<file path="src/rtl/muldiv_sequencer.sv">
// muldiv_sequencer: multi-cycle RV32M multiply/divide unit beside the execute ALU.
// Shift-add multiplier / restoring divider on operand magnitudes, one bit per
// cycle, followed by a sign-correction cycle and a one-cycle done pulse.
// Build option: define MULDIV_DIV_EN to include the divider; without it the
// divide/remainder ops complete immediately with illegal=1 and result=0.
module muldiv_sequencer #(
    parameter int XLEN = 32
) (
    input  logic            clk,
    input  logic            reset,
    input  logic            start,
    input  logic [2:0]      funct3,
    input  logic [XLEN-1:0] opA,
    input  logic [XLEN-1:0] opB,
    output logic            busy,
    output logic            done,
    output logic [XLEN-1:0] result,
    output logic            illegal
);

    localparam int CW = $clog2(XLEN);
    localparam logic [CW-1:0] LAST_ITER = CW'(XLEN - 1);

    typedef enum logic [1:0] {S_IDLE, S_ITER, S_FIX, S_DONE} state_t;

    state_t              state_reg, state_next;
    logic [CW-1:0]       cnt_reg;
    logic [2:0]          f3_reg;
    logic                sign_a_reg, sign_b_reg;
    logic                special_reg;
    logic [XLEN-1:0]     op_reg;       // addend (multiply) or divisor (divide) magnitude
    logic [2*XLEN-1:0]   acc_reg;      // product / {remainder, quotient}; holds the bypass value on special ops
    logic [XLEN-1:0]     result_reg;
    logic                illegal_reg;

    // Operand decode at the accept point
    logic            accept, is_div, a_signed, b_signed, neg_a, neg_b;
    logic [XLEN-1:0] mag_a, mag_b;
    logic            special;
    logic [XLEN-1:0] special_val;

    assign accept   = start && (state_reg == S_IDLE || state_reg == S_DONE);
    assign is_div   = funct3[2];
    assign a_signed = funct3[2] ? ~funct3[0] : (funct3[1:0] != 2'b11);
    assign b_signed = funct3[2] ? ~funct3[0] : ~funct3[1];
    assign neg_a    = a_signed & opA[XLEN-1];
    assign neg_b    = b_signed & opB[XLEN-1];
    assign mag_a    = neg_a ? -opA : opA;
    assign mag_b    = neg_b ? -opB : opB;

`ifdef MULDIV_DIV_EN
    logic div_zero, div_ovf;
    assign div_zero    = is_div && (opB == '0);
    assign div_ovf     = is_div && !funct3[0] && (opA == {1'b1, {(XLEN-1){1'b0}}}) && (opB == '1);
    assign special     = div_zero | div_ovf;
    // REM/REMU (funct3[1]=1) return the remainder, DIV/DIVU the quotient
    assign special_val = div_zero ? (funct3[1] ? opA : '1)
                                  : (funct3[1] ? '0 : {1'b1, {(XLEN-1){1'b0}}});
`else
    assign special     = is_div;
    assign special_val = '0;
`endif

    // One iteration step: shift-add for multiply, restoring step for divide
    logic [XLEN:0]     mul_sum;
    logic [2*XLEN-1:0] mul_step, iter_step;

    assign mul_sum  = {1'b0, acc_reg[2*XLEN-1:XLEN]} + (acc_reg[0] ? {1'b0, op_reg} : '0);
    assign mul_step = {mul_sum, acc_reg[XLEN-1:1]};

`ifdef MULDIV_DIV_EN
    logic [XLEN:0]     div_shift, div_diff;
    logic [2*XLEN-1:0] div_step;
    assign div_shift = acc_reg[2*XLEN-1:XLEN-1];
    assign div_diff  = div_shift - {1'b0, op_reg};
    // A borrow (top bit set) means the divisor did not fit: restore and shift in 0
    assign div_step  = div_diff[XLEN] ? {div_shift[XLEN-1:0], acc_reg[XLEN-2:0], 1'b0}
                                      : {div_diff[XLEN-1:0],  acc_reg[XLEN-2:0], 1'b1};
    assign iter_step = f3_reg[2] ? div_step : mul_step;
`else
    assign iter_step = mul_step;
`endif

    // Sign correction and result select for the FIX cycle
    logic              neg_res;
    logic [2*XLEN-1:0] prod;
    logic [XLEN-1:0]   mul_res, fix_res;
    logic              fix_illegal;

    assign neg_res = sign_a_reg ^ sign_b_reg;
    assign prod    = neg_res ? -acc_reg : acc_reg;
    assign mul_res = (f3_reg[1:0] == 2'b00) ? prod[XLEN-1:0] : prod[2*XLEN-1:XLEN];

`ifdef MULDIV_DIV_EN
    logic [XLEN-1:0] quo, rem, div_res;
    assign quo     = acc_reg[XLEN-1:0];
    assign rem     = acc_reg[2*XLEN-1:XLEN];
    // Quotient negated when signs differ; remainder follows the dividend's sign
    assign div_res = f3_reg[1] ? (sign_a_reg ? -rem : rem) : (neg_res ? -quo : quo);
    assign fix_res = special_reg ? acc_reg[XLEN-1:0] : (f3_reg[2] ? div_res : mul_res);
    assign fix_illegal = 1'b0;
`else
    assign fix_res     = special_reg ? acc_reg[XLEN-1:0] : mul_res;
    assign fix_illegal = f3_reg[2];
`endif

    // Next-state logic
    always_comb begin
        state_next = state_reg;
        case (state_reg)
            S_IDLE: if (start) state_next = special ? S_FIX : S_ITER;
            S_ITER: if (cnt_reg == LAST_ITER) state_next = S_FIX;
            S_FIX:  state_next = S_DONE;
            S_DONE: if (start) state_next = special ? S_FIX : S_ITER;
                    else       state_next = S_IDLE;
            default: state_next = S_IDLE;
        endcase
    end

    // State, operand latches, iteration datapath and result register
    always_ff @(posedge clk) begin
        if (reset) begin
            state_reg   <= S_IDLE;
            cnt_reg     <= '0;
            f3_reg      <= '0;
            sign_a_reg  <= 1'b0;
            sign_b_reg  <= 1'b0;
            special_reg <= 1'b0;
            op_reg      <= '0;
            acc_reg     <= '0;
            result_reg  <= '0;
            illegal_reg <= 1'b0;
        end else begin
            state_reg <= state_next;
            if (accept) begin
                cnt_reg     <= '0;
                f3_reg      <= funct3;
                sign_a_reg  <= neg_a;
                sign_b_reg  <= neg_b;
                special_reg <= special;
                op_reg      <= is_div ? mag_b : mag_a;
                if (special)
                    acc_reg <= {{XLEN{1'b0}}, special_val};
                else
                    acc_reg <= {{XLEN{1'b0}}, (is_div ? mag_a : mag_b)};
            end else if (state_reg == S_ITER) begin
                acc_reg <= iter_step;
                cnt_reg <= cnt_reg + 1'b1;
            end else if (state_reg == S_FIX) begin
                result_reg  <= fix_res;
                illegal_reg <= fix_illegal;
            end
        end
    end

    assign busy    = (state_reg == S_ITER) || (state_reg == S_FIX);
    assign done    = (state_reg == S_DONE);
    assign result  = result_reg;
    assign illegal = illegal_reg;

endmodule

</file>
<file path="config.mk">
export PLATFORM = asap7
export DESIGN_NAME = muldiv_sequencer
export DESIGN_NICKNAME = d
export VERILOG_FILES = /design/src/rtl/muldiv_sequencer.sv
export SDC_FILE = /design/constraint.sdc
export NUM_CORES = 1
export LEC_CHECK = 0
export ABC_AREA = 1
export BUFFER_PORTS_ARGS = -buffer_cell BUFx4_ASAP7_75t_R
export CAP_MARGIN = 15
export CORE_AREA = 1 1 27.6 19.9
export CORNER = TC
export CTS_BUF_LIST = BUFx8_ASAP7_75t_R
export DETAILED_ROUTE_END_ITERATION = 8
export DIE_AREA = 0 0 28.6 20.9
export HOLD_SLACK_MARGIN = 2.0
export PLACE_DENSITY_LB_ADDON = 0.3
export REMOVE_ABC_BUFFERS = 1
export SETUP_SLACK_MARGIN = 50.0
export SLEW_MARGIN = 25
export SYNTH_ARGS = -nofsm -noshare
export SYNTH_HDL_FRONTEND = slang
export SYNTH_SLANG_ARGS = --single-unit
</file>
<file path="constraint.sdc">
# times in ps, capacitances in fF
create_clock -name clk -period 380 [get_ports clk]
set_input_delay 0 -clock clk [delete_from_list [all_inputs] [get_ports clk]]
set_output_delay 0 -clock clk [all_outputs]
set_load 10 [all_outputs]
</file>
# Word-level counts from Yosys, hierarchy flattened
# Index checks and enable logic that the tools add are counted.
# word_totals
ff_bits	142
latchBits	0
ram_bits	0
mem_bits_ro	0
inputBits	70
out_inout_bits	35
word_cells	55
n_memories	0
# op_classes
add_sub_neg	5
n_mul	0
div	0
magnitude_cmp	0
n_eq_ne	7
shifts	0
n_mux	17
bitwise	7
reduce_logical	9
# ops
op	n
$mux 32	7
$mux 64	3
$neg 32->32	2
$neg 64->64	1
$add 32x32->33	1
$mux 2	4
$pmux 2 s4	1
$ne 2x2->1 const B	3
$add 5x1->5 const B	1
$eq 5x5->1 const B	1
$eq 2x2->1 const B	2
$logic_not 2->1	2
$not 1->1	4
$reduce_and 3->1	1
$and 1x1->1	2
$eq 2x1->1 const B	1
$logic_or 1x1->1	2
$mux 1	2
$reduce_and 2->1	1
$reduce_bool 2->1	1
$reduce_or 2->1	1
$logic_and 1x1->1	1
$xor 1x1->1	1

# Depth between registers and ports, before layout
# Gate-level depths: netlist (run 1).
# depth
depth_word	6
ltp_mapped	14
depth_no_buf	13

# Worst setup path after synthesis (run 1)
# Ideal clock, no wire load.
# synth_path
kind	register to register
startpoint	reg acc_reg[0]
endpoint	reg acc_reg[41]
setup_ps	21.5
arrival_time_ps	374.7
required_time_ps	358.5
setup_slack_ps	-16.2
stages_incl_launch_ff	13
n_path_buf	1
period_less_slack_ps	396.2
cell_sequence	DFFHQNx1 INVx3 BUFx2 AND3x1 FAx1 INVx1 NAND2x1 NOR2x1 OAI21x1 NAND2x2 AND2x2 OR3x1 AOI21x1
# synth_between
elab_chain_len	4
# synth_rtl
item	line	source
from (decl)	32	logic [2*XLEN-1:0] acc_reg;
from (signal assigned)	143	acc_reg <= {{XLEN{1'b0}}, special_val};
from (signal assigned)	145	acc_reg <= {{XLEN{1'b0}}, (is_div ? mag_a : mag_b)};
from (signal assigned)	147	acc_reg <= iter_step;
$mux 32	68	assign mul_sum = {1'b0, acc_reg[2*XLEN-1:XLEN]} + (acc_reg[0] ? {1'b0, op_reg} : '0);
$add 32x32->33	68	
$mux 64	146	end else if (state_reg == S_ITER) begin
$mux 64	135	if (accept) begin
# Every way passes these cells. The select of a mux whose other input is x is not followed.
# A chain may end at the register's enable or synchronous reset.

# Worst setup path in the final report (run 1)
# layout_path
startpoint	reg acc_reg[0]
endpoint	reg result_reg[1], in the netlist result[1]
# layout_between
elab_chain_len	4
# layout_rtl
item	line	source
$neg 64->64	91	assign prod = neg_res ? -acc_reg : acc_reg;
$mux 64	91	
$mux 32	92	assign mul_res = (f3_reg[1:0] == 2'b00) ? prod[XLEN-1:0] : prod[2*XLEN-1:XLEN];
$mux 32	103	assign fix_res = special_reg ? acc_reg[XLEN-1:0] : mul_res;
to (signal assigned)	150	result_reg <= fix_res;
to (decl)	33	logic [XLEN-1:0] result_reg;
# Every way passes these cells.

==> metrics.md, run 1 <==
| Metric | Value |
|---|---|
| Pin count of the biggest net entering global routing | `46` |
| Pins Over Slew Limit | `0` |
| Sequential share of power | `0.292` |
| Launch point of the worst path | `acc_reg[0]$_SDFFE_PP0P_` |
| WP data required | `431 ps` |
| First-pass GRT wire length | `9480 um` |
| Main combinational cell family by area after synthesis | `compound AO/OA/AOI/OAI gates` |
| Worst r2r src | `acc_reg[0]$_SDFFE_PP0P_` |
| # IOs | `105` |
| Row Count | `69` |
| Period minus WS final | `367 ps` |
| M4 wire length | `1040 um` |
| GRT overflow | `0` |
| DRC Markers | `0` |
| Post-route total power | `0.00183 W` |
| #FFs+latches synth | `141` |
| Clock insertion delay at the later pin of the skew report | `68 ps` |
| Slowest-stage cell, CP | `DFFHQNx2` |
| TritonRoute pass-1 iters | `5` |
| Placed cells | `2312` |
| End of the critical path | `result[1]$_SDFFE_PP0P_` |
| Asr flop ratio synth | `0` |
| Delay-heaviest family, CP | `simple AND/OR/NAND/NOR gates` |
| CTS buffer count | `17` |
| Gr usage total | `0.128` |
| CP Buf/Inv Count | `3` |
| Vias per inst | `7.62` |
| Finish-stage setup viols | `0` |
| Net switching power | `0.000764 W` |
| H-tree levels | `4` |
| Worst Max-Slew Pin Slew | `165 ps` |
| R2R depth | `13` |
| Post-synthesis adder-cell area fraction | `0.000927` |
| Share of cells above drive strength 1 | `0.336` |
| Tcrit/Tclk final | `0.965` |
| WL/cell | `2.55 um` |
| DIE AREA | `598 sq um` |
| Most used cell, CP | `NAND2x2` |
| CTS Buffer Depth | `2` |
| # nets final | `2399` |
| Post-synthesis compound-gate area fraction | `0.350` |
| Setup Crit Path Kind | `flop to flop` |
| Crit-path cells | `BUFx6f > BUFx6f > NAND2x2 > NOR2x2 > NAND2x2 > INVx2 > NAND2x2 > NOR3x1 > NOR2x1 > AOI21x1 > XOR2x2 > AO21x1 > AOI21x1` |
| Simple-Gate Fraction of Synth Area | `0.317` |
| Sw Share | `0.417` |
| Comb power frac | `0.506` |
| IO Port Bufs | `104` |
| Setup crit start kind | `flop` |
| Fin cells | `2514` |
| Most used DFF post-synth | `DFFHQNx1` |
| Post-Route Setup TNS | `0 ps` |
| Starting Density | `0.445` |
| Clock network power share | `0.203` |
| CP Capture Type | `flop` |
| RR Endpoint | `result[1]$_SDFFE_PP0P_` |
| Synth Warn # | `1` |
| DPL Wire Length | `5140 um` |
| Slew HR | `0.484` |
| Clk pin slew, worst setup/hold paths | `18 ps` |
| Worst VDD drop | `3580 uV` |
| Hold Vio Cnt, Final | `0` |
| Placer Congestion | `0.637` |
| Root buffer cell | `BUFx8` |
| Detail Route Antenna Nets | `0` |
| Synth cell types | `39` |
| Pwr Density | `7090 nW/um^2` |
| Internal power | `0.00107 W` |
| DR iter-0 viols | `271` |
| M3 wire length | `2720 um` |
| Layout area overhead | `17.5%` |
| Worst Hold Class | `input pin to flop` |
| Core ar. | `495 sq um` |
| Avg Synthesized Cell Area | `0.108 sq um` |
| Worst-path maximum fanout | `6` |
| Crit path depth | `13` |
| Flop-to-flop setup slack | `13 ps` |
| Die Y | `20.9 um` |
| WL M2 | `2570 um` |
| F_max | `2730 MHz` |
| XOR/XNOR share of the synthesized area | `0.0554` |
| Max-cap violations | `0` |
| RSZ-0062 raised after global routing | `yes` |
| Die X | `28.6 um` |
| Final wirelength | `6410 um` |
| Static leakage | `250 nW` |
| Skew final | `5.44 ps` |
| Seq/Total Area, Yosys | `0.187` |
| Area of the mapped netlist | `220 sq um` |
| Outcome | `finished clean` |
| Synthesized netlist cell count | `2035` |
| # diodes | `0` |
| Via count | `19164` |
| Vias in the first global route | `16635` |
| CTS tree | `done` |
| Clk sinks | `141` |
| Largest register FFs | `64` |
| Critical Path AT | `417 ps` |
| Max incr delay on CP | `61 ps` |
[power groups by stage]
stage               sequential [W]  combinational [W]  clock (W)
global placement          0.000550           0.000837          0
detailed placement        0.000550           0.000842          0
CTS                       0.000534           0.000906   0.000372
floorplan                 0.000552           0.000665          0
finish                    0.000535           0.000928   0.000372
global route              0.000536           0.000960   0.000386
[Yosys cell counts (3+ instances only)]
| master | n | area, sq um |
|---|---|---|
| DFFHQNx1 | 141 | 41.1 |
| OAI22x1 | 5 | 0.729 |
| OR4x1 | 12 | 1.22 |
| NOR3x1 | 14 | 2.25 |
| AOI22x1 | 5 | 0.729 |
| AND3x1 | 44 | 3.85 |
| OR3x1 | 49 | 4.29 |
| INVx1 | 275 | 12.0 |
| INVx2 | 7 | 0.408 |
| NAND2x2 | 28 | 4.08 |
| OA21x2 | 110 | 11.2 |
| OAI21x1 | 136 | 15.9 |
| BUFx3 | 5 | 0.437 |
| AO21x1 | 183 | 16.0 |
| AOI21x1 | 228 | 26.6 |
| AO32x1 | 14 | 1.63 |
| XNOR2x2 | 12 | 1.92 |
| OR3x2 | 4 | 0.408 |
| NAND2x1 | 252 | 22.0 |
| BUFx2 | 76 | 5.54 |
| AND4x1 | 14 | 1.43 |
| NAND3x1 | 22 | 3.53 |
| AO22x1 | 16 | 2.10 |
| OA211x2 | 10 | 1.17 |
| XOR2x2 | 64 | 10.3 |
| AOI221x1 | 3 | 0.612 |
| AND2x2 | 80 | 7.00 |
| NOR2x2 | 19 | 2.77 |
| NOR2x1 | 179 | 15.7 |
| OR2x2 | 12 | 1.05 |
| BUFx6f | 6 | 0.875 |
[area by class of cell]
| type | count | area (sq um) |
|---|---|---|
| clock buffer | 18 | 3.15 |
| clock inverter | 14 | 1.21 |
| fill | 2593 | 236 |
| inverter | 284 | 12.7 |
| multi-input combinational | 1521 | 162 |
| sequential | 141 | 41.2 |
| tap | 173 | 5.04 |
| timing repair buffer | 363 | 33.8 |
[timing repair]
item                                    4_1_cts  5_1_grt
endpoints found under the setup margin       90       85
cloned                                        4        1
hold endpoints to repair                     54        1
gates resized for setup                      54       16
hold buffers                                 88        1
setup buffers                                62       14
pin swaps                                   112       58
[metrics by stage]
step / area, sq um / setup slack (ps) / hold slack [ps] / utilization
3_5_place_dp: 237 / -1.69 / 37.6 / 0.479
3_3_place_gp: 237 / 1.92 / 37.5 / 0.479
6_report: 259 / 13.2 / 5.71 / 0.523
4_1_cts: 256 / 19.6 / 2.07 / 0.518
5_1_grt: 259 / 4.17 / 2.15 / 0.523
2_1_floorplan: 213 / -481 / -5.29 / -
[kinds of logic after synthesis]
group                      Yosys count
xor gates and xnor gates            76
and+or+nand+nor                    731
adders and majority gates            1
buffers and inverters              374
DFF                                141
AOI/OAI and AO/OA                  712
[worst register-to-register path: cells and delay by family, from the launching register on]
family          cells  stage delay (ps)
compound gates      3               56
xor+xnor            1               34
buf+inv             3               67
flops               1               61
simple gates        6              133
[cell usage in the layout (no fill, tap or decap), types with 4 or more instances in the layout]
cell type / count
NAND2x2: 40
NOR3x1: 13
AND2x2: 77
OR2x2: 12
AO21x1: 177
NOR2x2: 30
BUFx4: 104
INVx3: 4
OR4x1: 12
AO22x1: 16
INVx5: 5
OAI21x1: 136
XNOR2x2: 12
AND4x1: 14
NAND2x1: 240
BUFx3: 148
AO21x2: 6
AOI22x1: 5
AOI21x1: 228
OR3x1: 47
OA211x2: 10
DFFHQNx1: 138
AND2x4: 4
INVx2: 13
BUFx6f: 14
BUFx2: 89
XOR2x2: 64
OA21x2: 110
AO32x1: 14
AND3x1: 44
NAND3x1: 19
OAI22x1: 5
NOR2x1: 169
BUFx8: 19
INVx1: 271
OR3x2: 6
[worst min-delay path by stage]
stage | from | to | slack [ps] | depth (start not counted)
2_1_floorplan | reset | acc_reg[26]$_SDFFE_PP0P_ | -5 | 1
3_3_place_gp | reset | result[15]$_SDFFE_PP0P_ | 37 | 2
3_5_place_dp | reset | result[12]$_SDFFE_PP0P_ | 38 | 2
4_1_cts | opA[27] | op_reg[27]$_SDFFE_PP0P_ | 2 | 5
5_1_grt | opA[6] | op_reg[6]$_SDFFE_PP0P_ | 2 | 4
6_report | opB[27] | op_reg[27]$_SDFFE_PP0P_ | 6 | 4
[layer usage]
metal,up-vias,GRT usage,part of all wire
M6,0,0,0.00031
M3,1432,0.221,0.42
M1,7296,-,-
M7,-,0,0
M4,85,0.0591,0.16
M2,10349,0.332,0.40
M5,2,0.0145,0.012
(Power assumes the default switching activity.)
==> run 2, diff against run 1 <==
--- a/config.mk
+++ b/config.mk
@@ -10,7 +10,6 @@
 export CAP_MARGIN = 15
 export CORE_AREA = 1 1 27.6 19.9
 export CORNER = TC
-export CTS_BUF_LIST = BUFx8_ASAP7_75t_R
 export DETAILED_ROUTE_END_ITERATION = 8
 export DIE_AREA = 0 0 28.6 20.9
 export HOLD_SLACK_MARGIN = 2.0
==> metrics.md, run 2 (same netlist as run 1, synthesis figures left out) <==
| Metric | Value |
|---|---|
| Outcome | `finished clean` |
| Place WS | `-1.69 ps` |
| H-tree levels | `4` |
| CTS buffer count | `17` |
| Pins Over Slew Limit | `0` |
| GRT overflow | `0` |
| Period minus WS final | `371 ps` |
| Fill cells | `2574` |
| Worst VDD drop | `4920 uV` |
| # nets final | `2454` |
| Root buffer cell | `BUFx8` |
| Clk pin slew, worst setup/hold paths | `15 ps` |
| Pwr Density | `7820 nW/um^2` |
| DPL Wire Length | `5140 um` |
| Sw Share | `0.384` |
| Most frequent cells in the layout | `269 x INVx1, 238 x NAND2x1, 228 x AOI21x1, 178 x AO21x1, 165 x NOR2x1` |
| First-pass GRT wire length | `9690 um` |
| Static leakage | `261 nW` |
| Fin cells | `2569` |
| Placer Congestion | `0.637` |
| Layout area overhead | `21.0%` |
| Net switching power | `0.000800 W` |
| R2R depth | `13` |
| WL/cell | `2.53 um` |
| Critical Path AT | `431 ps` |
| Clk sinks | `141` |
| Worst Max-Slew Pin Slew | `159 ps` |
| DIE AREA | `598 sq um` |
| Area of the multi-input gates | `162 sq um` |
| Fin worst setup slack | `9.37 ps` |
| M4 wire length | `1060 um` |
| F_max | `2700 MHz` |
| Die X | `28.6 um` |
| Gr usage total | `0.131` |
| CTS Buffer Depth | `2` |
| Comb power frac | `0.453` |
| Share of cells above drive strength 1 | `0.355` |
| Die Y | `20.9 um` |
| CP Capture Type | `flop` |
| Finish-stage setup viols | `0` |
| Tcrit/Tclk final | `0.975` |
| Pin count of the biggest net entering global routing | `46` |
| # diodes | `0` |
| Row Count | `69` |
| Skew final | `9.17 ps` |
| Starting Density | `0.445` |
| WL M2 | `2560 um` |
| Largest register FFs | `64` |
| RSZ-0062 raised after global routing | `yes` |
| Worst-path maximum fanout | `10` |
| Vias per inst | `7.56` |
| Max-cap violations | `0` |
| M3 wire length | `2790 um` |
| Detail Route Antenna Nets | `0` |
| Placed cells | `2312` |
| Worst Hold Class | `input pin to flop` |
| Worst hold path stage count | `5` |
| Clock network power share | `0.289` |
| Vias in the first global route | `17036` |
| CTS tree | `done` |
| TritonRoute pass-1 iters | `4` |
| # IOs | `105` |
| Final core occ | `0.538` |
| Final wirelength | `6510 um` |
| Slew HR | `0.503` |
| DRC Markers | `0` |
| Register area | `41.2 sq um` |
| Internal power | `0.00128 W` |
| DR iter-0 viols | `288` |
| Via count | `19425` |
| WP data required | `440 ps` |
| Core ar. | `495 sq um` |
| Setup Crit Path Kind | `flop to flop` |
| Setup crit start kind | `flop` |
| IO Port Bufs | `104` |
| Clock insertion delay at the later pin of the skew report | `84 ps` |
| Hold Vio Cnt, Final | `0` |
| Commonest non-fill, non-tap cell in the layout | `INVx1` |
| Fin area | `266 sq um` |
| Sequential share of power | `0.258` |
| Placed inst area | `237 sq um` |
run 2: cell count changes in the layout (fill, tap and decap cells not counted), sizes merged:
cell | previous run | this run
INV | 298 | 293
BUF | 381 | 441
run 2: final cells by class:
class / instances / share of cell area
inverters: 284 / 0.0477
clock buffers: 23 / 0.0245
flip-flops and latches: 141 / 0.154
clock inverters: 9 / 0.00339
multi-input cells: 1521 / 0.608
repair buffers: 418 / 0.143
well taps: 173 / 0.0189
run 2: power by group through the flow:
stage / Sequential, W / Combinational [W] / Clock, W
floorplan: 0.000552 / 0.000665 / 0
global placement: 0.000550 / 0.000837 / 0
detailed placement: 0.000550 / 0.000842 / 0
CTS: 0.000537 / 0.000916 / 0.000602
global route: 0.000539 / 0.000978 / 0.000619
finish: 0.000538 / 0.000944 / 0.000602
run 2: stage by stage:
| step | setup TNS [ps] | hold slack [ps] | total power (W) |
|---|---|---|---|
| 2_1_floorplan | -39024 | -5.29 | 0.00122 |
| 3_3_place_gp | 0 | 37.5 | 0.00139 |
| 3_5_place_dp | -3.14 | 37.6 | 0.00139 |
| 4_1_cts | 0 | 2.18 | 0.00206 |
| 5_1_grt | 0 | 2.87 | 0.00214 |
| 6_report | 0 | 4.23 | 0.00208 |
run 2: worst max-delay path: stages (launching register included):
cell and delay, ps:
DFFHQNx2 59, BUFx6f 29, BUFx6f 28, OR3x1 39
NAND2x2 25, NOR2x2 23, NAND2x2 21, NOR2x1 19
NAND2x1 21, NAND2x1 17, AND2x2 23, OAI21x1 13
NAND2x1 11, AOI21x1 13
run 2: timing repair:
action	in CTS	in global routing
resized for setup	62	21
pin swaps	122	54
setup buffers	56	17
cloned	6	1
endpoints found under the hold margin	99	1
hold buffers	144	1
endpoints found under the setup margin	94	96
run 2: path summary, 6_finish.rpt:
| check | startpoint | slack [ps] | endpoint |
|---|---|---|---|
| worst min-delay path | opA[3] | 4 | op_reg[3]$_SDFFE_PP0P_ |
| worst max-delay path | acc_reg[0]$_SDFFE_PP0P_ | 9 | acc_reg[54]$_SDFFE_PP0P_ |
| worst max register to register | acc_reg[0]$_SDFFE_PP0P_ | 9 | acc_reg[54]$_SDFFE_PP0P_ |
| worst min register to register | f3_reg[1]$_SDFFE_PP0P_ | 53 | f3_reg[1]$_SDFFE_PP0P_ |
run 2: per-layer routing:
metal,global-route usage,up-vias,share of wire
M1,-,7406,-
M2,0.335,10439,0.39
M3,0.230,1477,0.43
M4,0.0583,99,0.16
M5,0.0145,4,0.012
M6,0.00309,0,0.0026
M7,0,-,0
==> run 3, diff against run 2 <==
--- a/config.mk
+++ b/config.mk
@@ -8,10 +8,10 @@
 export ABC_AREA = 1
 export BUFFER_PORTS_ARGS = -buffer_cell BUFx4_ASAP7_75t_R
 export CAP_MARGIN = 15
-export CORE_AREA = 1 1 27.6 19.9
+export CORE_AREA = 1 1 24.6 17.8
 export CORNER = TC
 export DETAILED_ROUTE_END_ITERATION = 8
-export DIE_AREA = 0 0 28.6 20.9
+export DIE_AREA = 0 0 25.6 18.8
 export HOLD_SLACK_MARGIN = 2.0
 export PLACE_DENSITY_LB_ADDON = 0.3
 export REMOVE_ABC_BUFFERS = 1
==> metrics.md, run 3 (same netlist as run 1, synthesis figures left out) <==
| Metric | Value |
|---|---|
| Skew final | `10.4 ps` |
| Gr usage total | `0.158` |
| Hold Vio Cnt, Final | `0` |
| Root buffer cell | `BUFx8` |
| GRT overflow | `0` |
| Critical Path AT | `442 ps` |
| CP Capture Type | `flop` |
| # IOs | `105` |
| H-tree levels | `4` |
| Final wirelength | `6440 um` |
| Finish-stage setup viols | `0` |
| Detail Route Antenna Nets | `0` |
| Worst Hold Class | `input pin to flop` |
| Comb power frac | `0.457` |
| Layout area overhead | `21.6%` |
| Share of cells above drive strength 1 | `0.362` |
| Commonest non-fill, non-tap cell in the layout | `INVx1` |
| Sw Share | `0.384` |
| Worst VDD drop | `4750 uV` |
| Outcome | `finished clean` |
| Core ar. | `388 sq um` |
| Clk sinks | `141` |
| DIE AREA | `481 sq um` |
| Sequential share of power | `0.252` |
| Placer Congestion | `0.660` |
| CTS buffer count | `17` |
| Max-cap violations | `0` |
| Die Y | `18.8 um` |
| CTS tree | `done` |
| Placed cells | `2249` |
| Setup Crit Path Kind | `flop to flop` |
| Most frequent cells in the layout | `266 x INVx1, 232 x NAND2x1, 228 x AOI21x1, 176 x AO21x1, 166 x NOR2x1` |
| Clock network power share | `0.292` |
| Pwr Density | `7990 nW/um^2` |
| Max incr delay on CP | `67 ps` |
| Launch point of the worst path | `acc_reg[0]$_SDFFE_PP0P_` |
| WL/cell | `2.55 um` |
| Static leakage | `266 nW` |
| Slowest-stage cell, CP | `DFFHQNx2` |
| Slew HR | `0.348` |
| Worst-path maximum fanout | `4` |
| Post-Route Setup TNS | `0 ps` |
| M3 wire length | `2880 um` |
| Fin cells | `2526` |
| Worst Max-Slew Pin Slew | `209 ps` |
| Row Count | `61` |
| Vias per inst | `7.81` |
| Vias in the first global route | `17060` |
| Hold_ws | `5.80 ps` |
| DRC Markers | `0` |
| # diodes | `0` |
| Pins Over Slew Limit | `0` |
| IO Port Bufs | `104` |
| Setup crit start kind | `flop` |
| DPL Wire Length | `4910 um` |
| Pin count of the biggest net entering global routing | `46` |
| HP Start | `reset` |
| Die X | `25.6 um` |
| Period minus WS final | `379 ps` |
| Starting Density | `0.568` |
| Largest register FFs | `64` |
| WP data required | `443 ps` |
| # nets final | `2463` |
| CP Buf/Inv Count | `3` |
| CTS Buffer Depth | `2` |
| Tcrit/Tclk final | `0.998` |
| Worst r2r src | `acc_reg[0]$_SDFFE_PP0P_` |
| Post-route total power | `0.00214 W` |
| First-pass GRT wire length | `9400 um` |
| Crit-path cells | `BUFx6f > BUFx6f > NAND2x2 > NOR2x2 > NAND2x2 > INVx2 > NAND2x2 > NOR3x1 > NOR2x1 > AOI21x1 > XOR2x2 > AO21x1 > AOI21x1` |
| TritonRoute pass-1 iters | `4` |
| Most used cell, CP | `NAND2x2` |
| DR iter-0 viols | `312` |
| Internal power | `0.00132 W` |
| Clk pin slew, worst setup/hold paths | `14 ps` |
| RSZ-0062 raised after global routing | `yes` |
| Via count | `19732` |
| F_max | `2640 MHz` |
| Delay-heaviest family, CP | `simple AND/OR/NAND/NOR gates` |
| WL M2 | `2250 um` |
| Net switching power | `0.000821 W` |
| M4 wire length | `1200 um` |
| Clock insertion delay at the later pin of the skew report | `84 ps` |
[run 3: power by group through the flow]
| stage | registers (W) | clock network (W) | logic (W) |
|---|---|---|---|
| 2_1_floorplan | 0.000552 | 0 | 0.000665 |
| 3_3_place_gp | 0.000549 | 0 | 0.000830 |
| 6_report | 0.000538 | 0.000623 | 0.000977 |
| 3_5_place_dp | 0.000549 | 0 | 0.000837 |
| 4_1_cts | 0.000536 | 0.000622 | 0.000932 |
| 5_1_grt | 0.000538 | 0.000636 | 0.00100 |
[run 3: path summary, 6_finish.rpt]
kind	end	slack, ps	depth (start not counted)
max	result[1]$_SDFFE_PP0P_	0.7	13
max reg2reg	result[1]$_SDFFE_PP0P_	0.7	13
min	acc_reg[52]$_SDFFE_PP0P_	6	4
min reg2reg	f3_reg[1]$_SDFFE_PP0P_	52	1
[run 3: cell type report]
cell class                      count  area (sq um)
Fill cell                        1859           120
Clock inverter                     10          1.52
Tap cell                          122          3.56
Sequential cell                   141          41.1
Multi-Input combinational cell   1520           163
Inverter                          284          12.8
Clock buffer                       21          6.59
Timing Repair Buffer              428          39.5
[run 3: repair_timing]
action	in CTS	in global routing
hold endpoints to repair	70	2
pin swaps	102	116
hold buffers	136	2
resized for setup	61	48
setup buffers	58	46
endpoints found under the setup margin	94	94
gates cloned	2	2
[run 3: per-stage QoR]
step	utilization	instance area [sq um]	worst slack, ps
2_1_floorplan	-	213	-481
3_5_place_dp	0.605	235	-4.64
5_1_grt	0.690	268	-8.41
3_3_place_gp	0.605	235	5.21
6_report	0.690	268	0.735
4_1_cts	0.674	261	9.17
[run 3: worst register-to-register path: cells and delay by family, from the launching register on]
kind                   cells  stage delay, ps
XOR/XNOR                   1              35
buffers and inverters      3              60
flip-flops                 1              67
AND/OR/NAND/NOR            6             144
AO/OA/AOI/OAI              3              57
[run 3: metal layers]
layer	track usage	vias to the layer above	share of wire
M7	0	-	0
M6	0	0	0.0017
M5	0.0164	10	0.014
M4	0.0741	132	0.19
M3	0.294	1823	0.45
M2	0.388	10348	0.35
M1	-	7419	-
